[src/rtl/router_port_drain.sv]
// ---------------------------------------------------------------------------
// router_port_drain
//   Downstream consumer for one router output port. It pulls bytes out of the
//   port FIFO, parses each packet (header, payload, parity), forwards the
//   payload on a valid/ready stream through a 2-entry skid buffer, and
//   flushes a packet whose downstream has stalled. The flush keeps the
//   router's own soft-reset timeout from firing.
//
//   Header byte : [7:2] payload length (0 is treated as 1), [1:0] address.
//   Parity byte : XOR of the header and every payload byte.
//
// Ports
//   clock       : single clock, rising edge
//   reset       : asynchronous, active-high
//   valid_out   : port FIFO not empty
//   data_out    : FIFO byte, valid the cycle after read_enb was high
//   read_enb    : FIFO read strobe
//   m_data      : payload byte (skid head)
//   m_valid     : m_data valid
//   m_ready     : downstream accepts
//   m_sop       : first payload byte of a packet, qualified by m_valid
//   m_last      : last payload byte of a packet, qualified by m_valid
//   pkt_len     : length of the current packet, loaded when the header returns
//   pkt_done    : one-cycle pulse when a packet completes or is dropped
//   pkt_err     : parity mismatch, valid with pkt_done
//   pkt_drop    : packet was dropped, valid with pkt_done
//   dbg_state_o : current FSM state (IDLE=0 HDR=1 PAY=2 PAR=3 DROP=4)
//
// Stream handshake: a byte moves on every rising edge where m_valid and
// m_ready are both high. m_valid never depends on m_ready, and the head
// entry (m_data/m_sop/m_last) holds steady until it is accepted or the
// packet is dropped.
// ---------------------------------------------------------------------------
module router_port_drain #(
   parameter int STALL_LIMIT = 20
) (
   input  logic       clock,
   input  logic       reset,
   input  logic       valid_out,
   input  logic [7:0] data_out,
   output logic       read_enb,
   output logic [7:0] m_data,
   output logic       m_valid,
   input  logic       m_ready,
   output logic       m_sop,
   output logic       m_last,
   output logic [5:0] pkt_len,
   output logic       pkt_done,
   output logic       pkt_err,
   output logic       pkt_drop,
   output logic [2:0] dbg_state_o
);

   typedef enum logic [2:0] {
      S_IDLE = 3'd0,
      S_HDR  = 3'd1,
      S_PAY  = 3'd2,
      S_PAR  = 3'd3,
      S_DROP = 3'd4
   } state_t;

   localparam logic [4:0] STALL_MAX = 5'(STALL_LIMIT - 1);

   state_t     state_q, state_d;
   logic       inflight_q;
   logic [6:0] rd_left_q, rd_left_d;
   logic [6:0] pay_cnt_q, pay_cnt_d;
   logic [5:0] len_q, len_d;
   logic [7:0] par_q, par_d;
   logic [4:0] stall_q, stall_d;
   logic       done_q, done_d;
   logic       err_q, err_d;
   logic       drop_q, drop_d;

   // Skid entries are {sop, last, data}.
   logic [9:0] skid_mem_q [2];
   logic [1:0] skid_cnt_q;
   logic       skid_rd_q, skid_wr_q;
   logic       push, pop, skid_flush;
   logic [9:0] push_word;

   logic       rd_req;
   logic       reads_left;
   logic [1:0] occ;
   logic       stall_en, stall_cyc, stall_hit;
   logic [5:0] hdr_len;

   assign reads_left = (rd_left_q != 7'd0);
   // Skid entries plus the byte still on its way back from the FIFO.
   assign occ        = skid_cnt_q + {1'b0, inflight_q};
   assign hdr_len    = (data_out[7:2] == 6'd0) ? 6'd1 : data_out[7:2];

   // ------------------------------------------------------------------
   // FSM: state register
   // ------------------------------------------------------------------
   always_ff @(posedge clock or posedge reset) begin
      if (reset) state_q <= S_IDLE;
      else       state_q <= state_d;
   end

   // ------------------------------------------------------------------
   // FSM: output (read strobe)
   // ------------------------------------------------------------------
   always_comb begin
      rd_req = 1'b0;
      case (state_q)
         // One idle cycle after pkt_done before the next header read.
         S_IDLE:       rd_req = valid_out & ~done_q;
         S_PAY, S_PAR: rd_req = valid_out & reads_left & (occ < 2'd2);
         S_DROP:       rd_req = valid_out & reads_left;
         // HDR: header is outstanding, nothing else may be read yet.
         default:      rd_req = 1'b0;
      endcase
   end

   // Held low while reset is asserted so no FIFO byte is lost to reset.
   assign read_enb = rd_req & ~reset;

   assign stall_en  = (state_q == S_HDR) || (state_q == S_PAY) || (state_q == S_PAR);
   assign stall_cyc = stall_en & valid_out & ~rd_req;
   // The STALL_LIMIT-th consecutive stalled cycle moves to DROP.
   assign stall_hit = stall_cyc & (stall_q == STALL_MAX);

   // ------------------------------------------------------------------
   // FSM: next state
   // ------------------------------------------------------------------
   always_comb begin
      state_d = state_q;
      case (state_q)
         S_IDLE: if (rd_req) state_d = S_HDR;
         S_HDR:  if (inflight_q) state_d = S_PAY;
         S_PAY: begin
            if (stall_hit)                           state_d = S_DROP;
            else if (rd_req && rd_left_q == 7'd1)    state_d = S_PAR;
         end
         S_PAR: begin
            if (inflight_q)     state_d = S_IDLE;
            else if (stall_hit) state_d = S_DROP;
         end
         // rd_left_q==0 here means the final read's byte is returning now.
         S_DROP: if (!reads_left) state_d = S_IDLE;
         default: state_d = S_IDLE;
      endcase
   end

   // ------------------------------------------------------------------
   // Packet datapath
   // ------------------------------------------------------------------
   always_comb begin
      rd_left_d = rd_left_q;
      pay_cnt_d = pay_cnt_q;
      len_d     = len_q;
      par_d     = par_q;
      done_d    = 1'b0;
      err_d     = 1'b0;
      drop_d    = 1'b0;
      push      = 1'b0;
      push_word = 10'd0;
      stall_d   = stall_cyc ? stall_q + 5'd1 : 5'd0;

      if (rd_req && (state_q != S_IDLE)) rd_left_d = rd_left_q - 7'd1;

      case (state_q)
         S_HDR: begin
            if (inflight_q) begin
               len_d     = hdr_len;
               rd_left_d = {1'b0, hdr_len} + 7'd1;
               pay_cnt_d = 7'd0;
               par_d     = data_out;
            end
         end
         S_PAY: begin
            if (inflight_q) begin
               pay_cnt_d = pay_cnt_q + 7'd1;
               par_d     = par_q ^ data_out;
               push      = 1'b1;
               push_word = {(pay_cnt_q == 7'd0), (pay_cnt_d == {1'b0, len_q}), data_out};
            end
         end
         S_PAR: begin
            if (inflight_q) begin
               done_d = 1'b1;
               err_d  = ((par_q ^ data_out) != 8'd0);
            end
         end
         S_DROP: begin
            if (!reads_left) begin
               done_d = 1'b1;
               drop_d = 1'b1;
            end
         end
         default: ;
      endcase
   end

   always_ff @(posedge clock or posedge reset) begin
      if (reset) begin
         inflight_q <= 1'b0;
         rd_left_q  <= 7'd0;
         pay_cnt_q  <= 7'd0;
         len_q      <= 6'd0;
         par_q      <= 8'd0;
         stall_q    <= 5'd0;
         done_q     <= 1'b0;
         err_q      <= 1'b0;
         drop_q     <= 1'b0;
      end else begin
         inflight_q <= read_enb;
         rd_left_q  <= rd_left_d;
         pay_cnt_q  <= pay_cnt_d;
         len_q      <= len_d;
         par_q      <= par_d;
         stall_q    <= stall_d;
         done_q     <= done_d;
         err_q      <= err_d;
         drop_q     <= drop_d;
      end
   end

   // ------------------------------------------------------------------
   // 2-entry skid buffer
   // ------------------------------------------------------------------
   assign pop        = m_valid & m_ready;
   // Drop discards whatever payload is still buffered, starting next cycle.
   assign skid_flush = (state_d == S_DROP) && (state_q != S_DROP);

   always_ff @(posedge clock or posedge reset) begin
      if (reset) begin
         skid_mem_q[0] <= 10'd0;
         skid_mem_q[1] <= 10'd0;
         skid_cnt_q    <= 2'd0;
         skid_rd_q     <= 1'b0;
         skid_wr_q     <= 1'b0;
      end else if (skid_flush) begin
         skid_cnt_q <= 2'd0;
         skid_rd_q  <= 1'b0;
         skid_wr_q  <= 1'b0;
      end else begin
         if (push) begin
            skid_mem_q[skid_wr_q] <= push_word;
            skid_wr_q             <= ~skid_wr_q;
         end
         if (pop) skid_rd_q <= ~skid_rd_q;
         skid_cnt_q <= skid_cnt_q + {1'b0, push} - {1'b0, pop};
      end
   end

   assign m_valid     = (skid_cnt_q != 2'd0);
   assign m_data      = skid_mem_q[skid_rd_q][7:0];
   assign m_sop       = m_valid & skid_mem_q[skid_rd_q][9];
   assign m_last      = m_valid & skid_mem_q[skid_rd_q][8];

   assign pkt_len     = len_q;
   assign pkt_done    = done_q;
   assign pkt_err     = err_q;
   assign pkt_drop    = drop_q;
   assign dbg_state_o = state_q;

endmodule

[config.mk]
export PLATFORM = asap7
export DESIGN_NAME = router_port_drain
export DESIGN_NICKNAME = d
export VERILOG_FILES = /design/src/rtl/router_port_drain.sv
export SDC_FILE = /design/constraint.sdc
export NUM_CORES = 1
export LEC_CHECK = 0
export BUFFER_PORTS_ARGS = -buffer_cell BUFx4_ASAP7_75t_R
export CAP_MARGIN = 20
export CORE_UTILIZATION = 24
export CORNER = TC
export CTS_BUF_LIST = BUFx16f_ASAP7_75t_R
export DETAILED_ROUTE_END_ITERATION = 10
export GPL_TIMING_DRIVEN = 0
export PLACE_DENSITY = 0.4
export SKIP_LAST_GASP = 1
export SYNTH_ARGS = -nofsm -noshare
export SYNTH_HDL_FRONTEND = slang
export SYNTH_SLANG_ARGS = --single-unit
[constraint.sdc]
# times in ps, capacitances in fF
create_clock -name clock -period 385 [get_ports clock]
set_clock_uncertainty 15 [all_clocks]
set_input_delay 38.5 -clock clock [delete_from_list [all_inputs] [get_ports clock]]
set_output_delay 38.5 -clock clock [all_outputs]
set_load 1 [all_outputs]
* Word level (Yosys, flattened, before mapping)
Cells that the tools add are included.
Widths: inputs -> output; s select.
** Storage, ports and cells
- Input bits :: 12
- Register bits :: 64
** Operators by class
- Multiplexer cells :: 40
- $lt $le $gt $ge :: 4
- Add/subtract/negate cells :: 7
- Eq/ne operators :: 11
- Bitwise gates (word level) :: 19
- Reduce and logical (&&, ||, !) cells :: 20
** Operator list (count)
- $mux 10 :: 6
- $mux 7 :: 5
- $mux 3 :: 7
- $bwmux 20 :: 1
- $mux 8 :: 2
- $pmux 8 s2 :: 1
- $pmux 3 s5 :: 1
- $pmux 7 s2 :: 1
- $and 1x1->1 :: 10
- $demux 10 s1 :: 1
- $mux 1 :: 10
- $reduce_bool 2->1 :: 4
- $reduce_bool 8->1 :: 1
- $xor 8x8->8 :: 1
- $add 6x1->7 const B :: 1
- $add 7x1->7 const B :: 1
- $eq 7x1->1 const B :: 1
- $eq 7x6->1 :: 1
- $logic_not 7->1 :: 1
- $reduce_bool 7->1 :: 1
- $sub 7x1->7 const B :: 1
- $eq 3x2->1 const B :: 2
- $eq 3x3->1 const B :: 2
- $logic_not 6->1 :: 1
- 24 further kinds :: 38

* Longest topological paths before layout
Gate-level depths: netlist of run 1.
- Depth in word-level cells :: 14
- Gate-level depth with buffers :: 8

* Worst setup path before layout of run 1
No wires, ideal clock.
- Path type :: input port to output port
- Start :: in reset
- End :: out read_enb
- Slack :: 47.7 ps
- Arrival :: 283.8 ps
- Path buffers :: 0
- Stages :: 2
- Path through :: INVx1 AND2x2
** On the way
- Cells in the longest elaborated chain, start to end :: 2
** Ends and longest elaborated chain
- from (decl) :: RTL line 38 : input logic reset,
- $not 1->1 :: RTL line 117 : assign read_enb = rd_req & ~reset;
- $and 1x1->1 :: RTL line 117
- to (decl) :: RTL line 41 : output logic read_enb,
No other way between the ends.

* Worst setup path after layout of run 1
- Start :: reg rd_left_q[4]
- End :: out read_enb
** On the way
- Cells in the longest elaborated chain, start to end :: 5
** Ends and longest elaborated chain
- from (decl) :: RTL line 66 : logic [6:0] rd_left_q, rd_left_d;
- from (signal assigned) :: RTL line 209 : rd_left_q <= rd_left_d;
- $reduce_bool 7->1 (*) :: RTL line 88 : assign reads_left = (rd_left_q != 7'd0);
- $and 1x1->1 (*) :: RTL line 109, 110
- $and 1x1->1 :: RTL line 109 : S_PAY, S_PAR: rd_req = valid_out & reads_left & (occ < 2'd2);
- $pmux 1 s3 (*) :: RTL line 106 : case (state_q)
- $and 1x1->1 (*) :: RTL line 117
Mark *: on every way between the ends. The rest lies on a longest branch, timed or not.

==> results of run 1 <==
[Yosys cell counts (all sizes together) (3+ instances only)]
master and number:
AND2 12, AND3 18, AND4 11, AND5 3, AO21 20, AO32 13
AOI21 15, AOI211 11, BUF 30, DFFASRHQN 64, INV 52, NAND2 32
NOR2 9, OA21 24, OA211 18, OAI21 13, OR2 11, OR3 13
OR4 9, XNOR2 13, XOR2 14
[routing by layer]
metal	GRT usage, %	up-vias	part of all wire, %
M7	0	-	0
M6	0	0	0
M5	1.49	0	2.2
M4	1.66	23	6.5
M3	10.7	192	47
M2	14.2	2538	44
M1	-	1610	-
[layout make-up]
type	count	area share [%]
inverter	52	3.22
clock inverter	6	0.493
buffer	30	3.89
multi-input combinational	274	42.0
clock buffer	9	3.91
sequential	64	32.8
tie	64	3.79
tap	116	4.58
timing repair buffer	34	5.29
[power by group]
| part | total (W) | switching (W) | internal [W] | leakage (nW) |
|---|---|---|---|---|
| sequential | 0.000343 | 0.0000665 | 0.000277 | 10.9 |
| combinational | 0.000526 | 0.000240 | 0.000286 | 40.3 |
| clock | 0.000257 | 0.0000929 | 0.000164 | 4.94 |
[worst max-delay path, cell delays in order, from the launching register on]
cell,delay (ps)
DFFASRHQNx1,76
AND5x2,47
NAND3x1,27
OA21x2,41
OA21x2,30
AND2x2,21
BUFx4,24
[kinds of logic (layout without fill, tap and decap cells)]
family,after synthesis,in the layout,share of synthesized area (%)
other,1,64,0.0722
AO/OA/AOI/OAI,125,125,24.7
XOR/XNOR,27,27,7.18
buffers and inverters,82,131,8.64
flip-flops,64,64,40.1
AND/OR/NAND/NOR,122,122,19.3
[metrics by stage]
| stage | worst slack (ps) | area [µm²] | power, W | hold WS, ps |
|---|---|---|---|---|
| 4_1_cts | 11.6 | 73.9 | 0.00114 | 3.74 |
| 6_report | 14.7 | 73.9 | 0.00113 | 2.86 |
| 3_3_place_gp | -81.1 | 70.0 | 0.000873 | 43.3 |
| 2_1_floorplan | 47.7 | 63.3 | 0.000749 | 30.4 |
| 3_5_place_dp | 59.2 | 70.6 | 0.000877 | 43.1 |
| 5_1_grt | 3.82 | 73.9 | 0.00117 | 5.17 |
[final timing paths]
| check | startpoint | slack (ps) | end |
|---|---|---|---|
| worst max-delay path | rd_left_q[4] | 15 | read_enb |
| worst min-delay path | reset | 3 | stall_q[4] |
| worst max register to register | rd_left_q[4] | 55 | skid_mem_q[18] |
| worst min register to register | skid_mem_q[4] | 42 | skid_mem_q[4] |
| max in group asynchronous | reset | 243 | pkt_len[3] |
| min in group clock | data_out[1] | 12 | skid_mem_q[1] |
[registers in the layout, indices dropped and copies added, names as in the netlist]
name	count
skid_mem_q	20
par_q	8
pay_cnt_q	7
rd_left_q	7
pkt_len	6
stall_q	5
dbg_state_o	3
skid_cnt_q	2
inflight_q	1
pkt_done	1
pkt_drop	1
pkt_err	1
skid_rd_q	1
skid_wr_q	1
==> reports/qor.yml, run 1 <==
fin_setup_tns_ps: 0
cap_violations: 0
placed_cells: 634
status: "complete, no violations"
cts.sinks: 64
vias: 4363
final.period_utilization_pct: 96.2
path_class: "flop to primary output"
final_hold_viol_count: 0
ir_worst_vdd_uv: 4600
die_area_um2: 320
routed-wl-m3_um: 690
diodes: 0
die_h_um: 17.9
ys_ff_latch: 64
final_cell_mix: "DFFASRHQNx1, TIEHIx1, INVx1, BUFx4, NAND2x1"
cts_hold_buf: 0
syn_area_um2: 60.6
num-nets-final: 541
synth.distinct_cells: 41
clkSlewWorstSetupHoldPaths_ps: 10
root_buffer: "BUFx16f"
ys_warn_count: 1
grt_pass1_wl_um: 2260
routedWlPerCell_um: 2.28
ys_seq_area_share_pct: 40.1
seqCellArea_um2: 24.3
drcViolationCount: 0
setup_viol: 0
grtUsageTotal_pct: 5.73
grt_max_degree: 27
first_pass_iters: 3
fp.dieW_um: 17.9
power-per-cell-area_nw_per_um2: 15200
core_um2: 248
wl_m2_um: 659
multi_input_area_um2: 31.0
arrival_ps: 317
io_pins: 36
yosys-top-cells-area: "DFFASRHQNx1, NAND2x1, OA21x2"
drv_slew: 0
start_util_pct: 24.4
stdcell_count: 649
grt-ovfl-total: 0
synthArstFlopShare_pct: 100
place_congestion: 0.546
crit_required_ps: 332
startpoint_type: "flop"
htree_num_levels: 3
slew-limit-headroom_pct: 66.1
cts-buffers-inserted: 9
synth_area_per_cell_um2: 0.144
post-route-min-period_ps: 370
clk_path_buf_depth: 2
worst_setup_path_end_kind: "primary output"
min_path_type: "input port to asynchronous set/reset pin"
synthCells: 421
dr_wl_m4_um: 97
fillers: 1156
drive_gt1_share_pct: 34.5
dr.first_iter.drc_count: 140
insertion_delay_ps: 48
cp_max_fo: 8
wl_um: 1480
fmaxAchievable_mhz: 2700
ys.flop_type: "DFFASRHQNx1"
hpwlAfterDp_um: 1100
cts_tree: "built"
post_cts_resized: 0
fin_util_pct: 29.8
rsz0062_at_grt: "no"
io_buffers: 32
yosysTopAreaCell: "DFFASRHQNx1"
vias_per_cell: 6.72
p_leak_nw: 56.2
worst_slew_pin_slew_ps: 109
row_count: 58
reg2reg_depth: 6
ant_nets: 0
area_delta_synth_final_pct: 22.0
cts_setup_buffers: 0
grt_pass1_vias: 4007
synth_top_area_share_pct: 40.1
Note: power is estimated with default switching activity, not from simulation.
==> run 2, diff against run 1 <==
--- a/config.mk
+++ b/config.mk
@@ -13,7 +13,9 @@
 export DETAILED_ROUTE_END_ITERATION = 10
 export GPL_TIMING_DRIVEN = 0
 export PLACE_DENSITY = 0.4
+export SETUP_SLACK_MARGIN = 20.0
 export SKIP_LAST_GASP = 1
+export SLEW_MARGIN = 40
 export SYNTH_ARGS = -nofsm -noshare
 export SYNTH_HDL_FRONTEND = slang
 export SYNTH_SLANG_ARGS = --single-unit
==> run 2 against run 1 <==
  * Clock power about the same
  * Flip-flop and latch count unchanged
  * Fmax up 7.7%
  * First-iteration DRC count down 16%
  * Critical endpoint unchanged
  * Largest cell class unchanged
  * Largest power group unchanged
  * Register-to-register slack about the same
  * Total power up 0.70%
  * Non-clock buffer count up 4
  * Core utilization up 0.14 points
  * Global-route usage about the same
  * Routed wire length up 0.81%
  * Highest routed layer unchanged
  * Critical path type unchanged
==> reports/qor.yml, run 2 (same netlist as run 1, synthesis figures left out) <==
fin_setup_tns_ps: 0
grt_pass1_wl_um: 2280
p_clk_share_pct: 22.6
ant_nets: 0
power_frac_comb_pct: 47.4
worst_slew_pin_slew_ps: 109
startpoint_type: "flop"
core_um2: 248
vias: 4439
dr_wl_m4_um: 103
stdcell_count: 653
setup_viol: 0
status: "complete, no violations"
die_area_um2: 320
place_congestion: 0.546
crit_buf_inv: 2
min_path_type: "input port to asynchronous set/reset pin"
dr.first_iter.drc_count: 117
cts.sinks: 64
post_cts_resized: 0
fmaxAchievable_mhz: 2910
largest_reg_flops: 20
slowest_stage: "DFFASRHQNx1"
preCtsSetupSlack_ps: 58.2
intPower_w: 0.000732
vias_per_cell: 6.80
row_count: 58
grt-ovfl-total: 0
wl_m2_um: 662
p_sw_w: 0.000402
crit_family: "compound AO/OA/AOI/OAI gates"
path_cells: "BUFx4f > OR3x1 > AOI211x1 > OA21x2 > OA21x2 > AND2x2 > BUFx4"
ir_worst_vdd_uv: 5290
timing.final.ws_setup_ps: 41.3
routed-wl-m3_um: 699
grt_pass1_vias: 4019
drv_slew: 0
reg.largest.list: "skid_mem_q x20, par_q x8"
worstReg2RegStart: "inflight_q"
final.period_utilization_pct: 89.3
die_h_um: 17.9
path_common_cell: "OA21x2"
power-per-cell-area_nw_per_um2: 15300
start_util_pct: 24.4
reg2reg_to: "skid_mem_q[18]"
reg2reg_slack_ps: 55
fp.dieW_um: 17.9
worst_setup_path_end_kind: "primary output"
rsz0062_at_grt: "no"
hpwlAfterDp_um: 1100
path_depth: 7
reg2reg_depth: 8
slew-limit-headroom_pct: 65.8
routedWlPerCell_um: 2.29
drive_gt1_share_pct: 34.8
cp_max_fo: 6
final_cell_mix: "DFFASRHQNx1, TIEHIx1, INVx1, BUFx4, NAND2x1"
htree_num_levels: 3
clk_path_buf_depth: 2
placed_cells: 634
p_leak_nw: 56.7
crit_required_ps: 332
drcViolationCount: 0
clkSlewWorstSetupHoldPaths_ps: 11
num-nets-final: 545
grtUsageTotal_pct: 5.75
cpPeakStageDelay_ps: 59
insertion_delay_ps: 49
arrival_ps: 290
seqPwrFrac_pct: 30.0
area_delta_synth_final_pct: 22.6
diodes: 0
cts_tree: "built"
post-route-min-period_ps: 344
root_buffer: "BUFx16f"
grt_max_degree: 27
fin_hold_ws_ps: 9.22
cap_violations: 0
wl_um: 1490
path_class: "flop to primary output"
io_buffers: 32
cts-buffers-inserted: 9
final_hold_viol_count: 0
fillers: 1196
switching_share_pct: 35.5
first_pass_iters: 3
regMostFlops: "skid_mem_q"
io_pins: 36
run 2: final cells by class:
| class | count | area, µm² | share of cell area, % |
|---|---|---|---|
| tap | 116 | 3.38 | 4.56 |
| sequential | 64 | 24.3 | 32.7 |
| multi-input combinational | 274 | 31.0 | 41.8 |
| timing repair buffer | 38 | 4.24 | 5.72 |
| buffer | 30 | 2.87 | 3.87 |
| tie | 64 | 2.80 | 3.77 |
| clock buffer | 9 | 2.89 | 3.89 |
| inverter | 52 | 2.41 | 3.24 |
| clock inverter | 6 | 0.350 | 0.472 |
run 2: tightest hold or removal path: stages:
cell,delay (ps)
BUFx2,15
BUFx4,25
INVx4,21
run 2: metal layers:
layer  part of all wire, %  GRT usage (%)
M4                     6.9           1.73
M2                      44           14.1
M5                     1.9           1.38
M3                      47           10.9
M7                       0              0
M6                       0              0
run 2: what timing repair did:
item	4_1_cts	5_1_grt
setup buffers	2	1
cloned	0	0
hold buffers	1	0
pin swaps	0	1
endpoints found under the hold margin	18	0
endpoints found under the setup margin	1	1
run 2: stage by stage:
step	util (%)	power (W)	instance area (µm²)
after floorplan	-	0.000749	63.3
after global placement	28.2	0.000873	70.0
after detailed placement	28.5	0.000878	70.6
after CTS	29.9	0.00114	74.1
after global routing	30.0	0.00118	74.2
final	30.0	0.00113	74.2
run 2: power groups by stage:
stage	clock (W)	sequential [W]	combinational, W
3_5_place_dp	0	0.000347	0.000531
6_report	0.000256	0.000340	0.000537
5_1_grt	0.000267	0.000346	0.000565
3_3_place_gp	0	0.000347	0.000526
4_1_cts	0.000260	0.000341	0.000540
2_1_floorplan	0	0.000338	0.000411
run 2: worst max path at each step:
stage	from	to
6_report	skid_cnt_q[0]	read_enb
5_1_grt	skid_cnt_q[0]	read_enb
4_1_cts	skid_cnt_q[0]	read_enb
3_5_place_dp	rd_left_q[4]	skid_mem_q[18]
3_3_place_gp	reset	read_enb
2_1_floorplan	reset	read_enb
==> run 3, diff against run 2 <==
--- a/config.mk
+++ b/config.mk
@@ -7,12 +7,15 @@
 export LEC_CHECK = 0
 export BUFFER_PORTS_ARGS = -buffer_cell BUFx4_ASAP7_75t_R
 export CAP_MARGIN = 20
+export CELL_PAD_IN_SITES_DETAIL_PLACEMENT = 0
+export CELL_PAD_IN_SITES_GLOBAL_PLACEMENT = 2
 export CORE_UTILIZATION = 24
 export CORNER = TC
 export CTS_BUF_LIST = BUFx16f_ASAP7_75t_R
+export CTS_CLUSTER_DIAMETER = 50
 export DETAILED_ROUTE_END_ITERATION = 10
 export GPL_TIMING_DRIVEN = 0
-export PLACE_DENSITY = 0.4
+export PLACE_DENSITY = 0.52
 export SETUP_SLACK_MARGIN = 20.0
 export SKIP_LAST_GASP = 1
 export SLEW_MARGIN = 40
--- a/constraint.sdc
+++ b/constraint.sdc
@@ -3,4 +3,4 @@
 set_clock_uncertainty 15 [all_clocks]
 set_input_delay 38.5 -clock clock [delete_from_list [all_inputs] [get_ports clock]]
 set_output_delay 38.5 -clock clock [all_outputs]
-set_load 1 [all_outputs]
+set_load 10 [all_outputs]
==> run 3 against run 2 <==
  * Sequential power barely moved
  * Cell area about the same
  * Clock-buffer cell count unchanged
  * Global-route usage increased by 0.16 points
  * Setup slack lost 3.2 ps
  * Combinational power up 24%
  * Register-to-register slack better by 4 ps
  * Critical path type unchanged
  * Largest cell class unchanged
  * Highest routed layer unchanged
==> reports/qor.yml, run 3 (same netlist as run 1, synthesis figures left out) <==
grt_pass1_vias: 4062
p_leak_nw: 56.7
crit_required_ps: 332
reg2reg_depth: 8
cts_tree: "built"
grt_pass1_wl_um: 2340
die_area_um2: 320
m2_usage_pct: 14.4
setup_viol: 0
place_congestion: 0.526
startpoint_type: "flop"
cp_max_fo: 9
grt_max_degree: 24
io_pins: 36
m4_usage_pct: 1.01
vias: 4353
start_util_pct: 24.4
worstReg2RegStart: "inflight_q"
cts.sinks: 64
fillers: 1171
arrival_ps: 293
fin_total_pwr_w: 0.00127
fp.dieW_um: 17.9
io_buffers: 32
wl_um: 1540
final.period_utilization_pct: 90.1
grt-ovfl-total: 0
reg2reg_slack_ps: 59
grt_use_m3_pct: 11.7
insertion_delay_ps: 48
grtUsageTotal_pct: 5.91
fin_area_um2: 74.3
row_count: 58
clkSlewWorstSetupHoldPaths_ps: 11
largest_reg_flops: 20
ir_worst_vdd_uv: 5540
root_buffer: "BUFx16f"
seqCellArea_um2: 24.3
slew-limit-headroom_pct: 66.7
drv_slew: 0
dpl_cell_area_um2: 70.6
htree_num_levels: 3
num-nets-final: 545
final_cell_mix: "DFFASRHQNx1, TIEHIx1, INVx1, NAND2x1, BUFx4"
cts-buffers-inserted: 9
crit_start: "inflight_q"
dr.first_iter.drc_count: 123
post-route-min-period_ps: 347
path_class: "flop to primary output"
rsz0062_at_grt: "no"
final_hold_viol_count: 0
busiest_layer: "M2"
cp-endpoint: "read_enb"
fmaxAchievable_mhz: 2880
clk_path_buf_depth: 2
status: "complete, no violations"
ant_nets: 0
reg2reg_to: "skid_mem_q[18]"
drcViolationCount: 0
cap_violations: 0
worst_setup_path_end_kind: "primary output"
diodes: 0
drive_gt1_share_pct: 34.8
multi_input_area_um2: 31.0
min_path_type: "input port to asynchronous set/reset pin"
core_um2: 248
vias_per_cell: 6.66
worst_slew_pin_slew_ps: 107
power-per-cell-area_nw_per_um2: 17000
hpwlAfterDp_um: 1150
area_delta_synth_final_pct: 22.7
die_h_um: 17.9
routedWlPerCell_um: 2.36
regMostFlops: "skid_mem_q"
reg.largest.list: "skid_mem_q x20, par_q x8"
first_pass_iters: 4
run 3: cell types whose count changed in the layout (fill, tap and decap cells not counted), sizes merged:
cell / previous run / this run
INV: 58 / 59
run 3: cell type report:
| class | count | area share (%) |
|---|---|---|
| multi-input combinational | 274 | 41.8 |
| tie | 64 | 3.77 |
| inverter | 52 | 3.24 |
| timing repair buffer | 38 | 5.73 |
| sequential | 64 | 32.7 |
| clock buffer | 9 | 3.89 |
| buffer | 30 | 3.87 |
| tap | 116 | 4.55 |
| clock inverter | 7 | 0.530 |
run 3: worst min-delay path by stage:
stage | end | slack (ps) | cells past startpoint
6_report | skid_mem_q[5] | 10 | 3
3_3_place_gp | skid_mem_q[4] | 43 | 1
4_1_cts | skid_mem_q[5] | 10 | 3
3_5_place_dp | skid_mem_q[3] | 43 | 1
2_1_floorplan | skid_mem_q[0] | 30 | 2
5_1_grt | skid_mem_q[5] | 11 | 3
run 3: timing repair:
item,4_1_cts,5_1_grt
cloned,0,0
setup buffers,3,0
hold buffers,1,0
gates resized for setup,0,1
setup endpoints to repair,1,1
hold endpoints to repair,20,0
pin swaps,1,1
run 3: worst max-delay path, cell delays in order, from the launching register on:
cell and delay [ps]:
DFFASRHQNx1 59, BUFx6f 26, OR3x1 36, AOI211x1 23, OA21x2 29, OA21x2 23, AND2x2 22, BUFx4f 27
run 3: layer usage:
layer / up-vias / wire length [µm] / share of wire [%]
M1: 1618 / - / -
M2: 2566 / 695 / 45
M3: 138 / 744 / 48
M4: 31 / 65 / 4.2
M5: 0 / 35 / 2.3
M6: 0 / 0 / 0
M7: - / 0 / 0
run 3: stage by stage:
stage / setup slack [ps] / hold slack (ps) / instances / util [%] / setup TNS [ps]
after floorplan: 26.1 / 30.4 / 484 / - / 0
after global routing: 26.1 / 11.2 / 654 / 30.0 / 0
after CTS: 27.3 / 9.77 / 654 / 30.0 / 0
after global placement: -102 / 42.9 / 632 / 28.2 / -154
after detailed placement: 49.0 / 43.5 / 634 / 28.5 / 0
final: 38.1 / 10.3 / 654 / 30.0 / 0
run 3: where the power goes:
| part | total [W] | switching [W] | leakage, nW | internal [W] |
|---|---|---|---|---|
| Sequential | 0.000341 | 0.0000643 | 10.9 | 0.000277 |
| Combinational | 0.000666 | 0.000372 | 40.8 | 0.000295 |
| Clock | 0.000259 | 0.0000945 | 4.94 | 0.000164 |
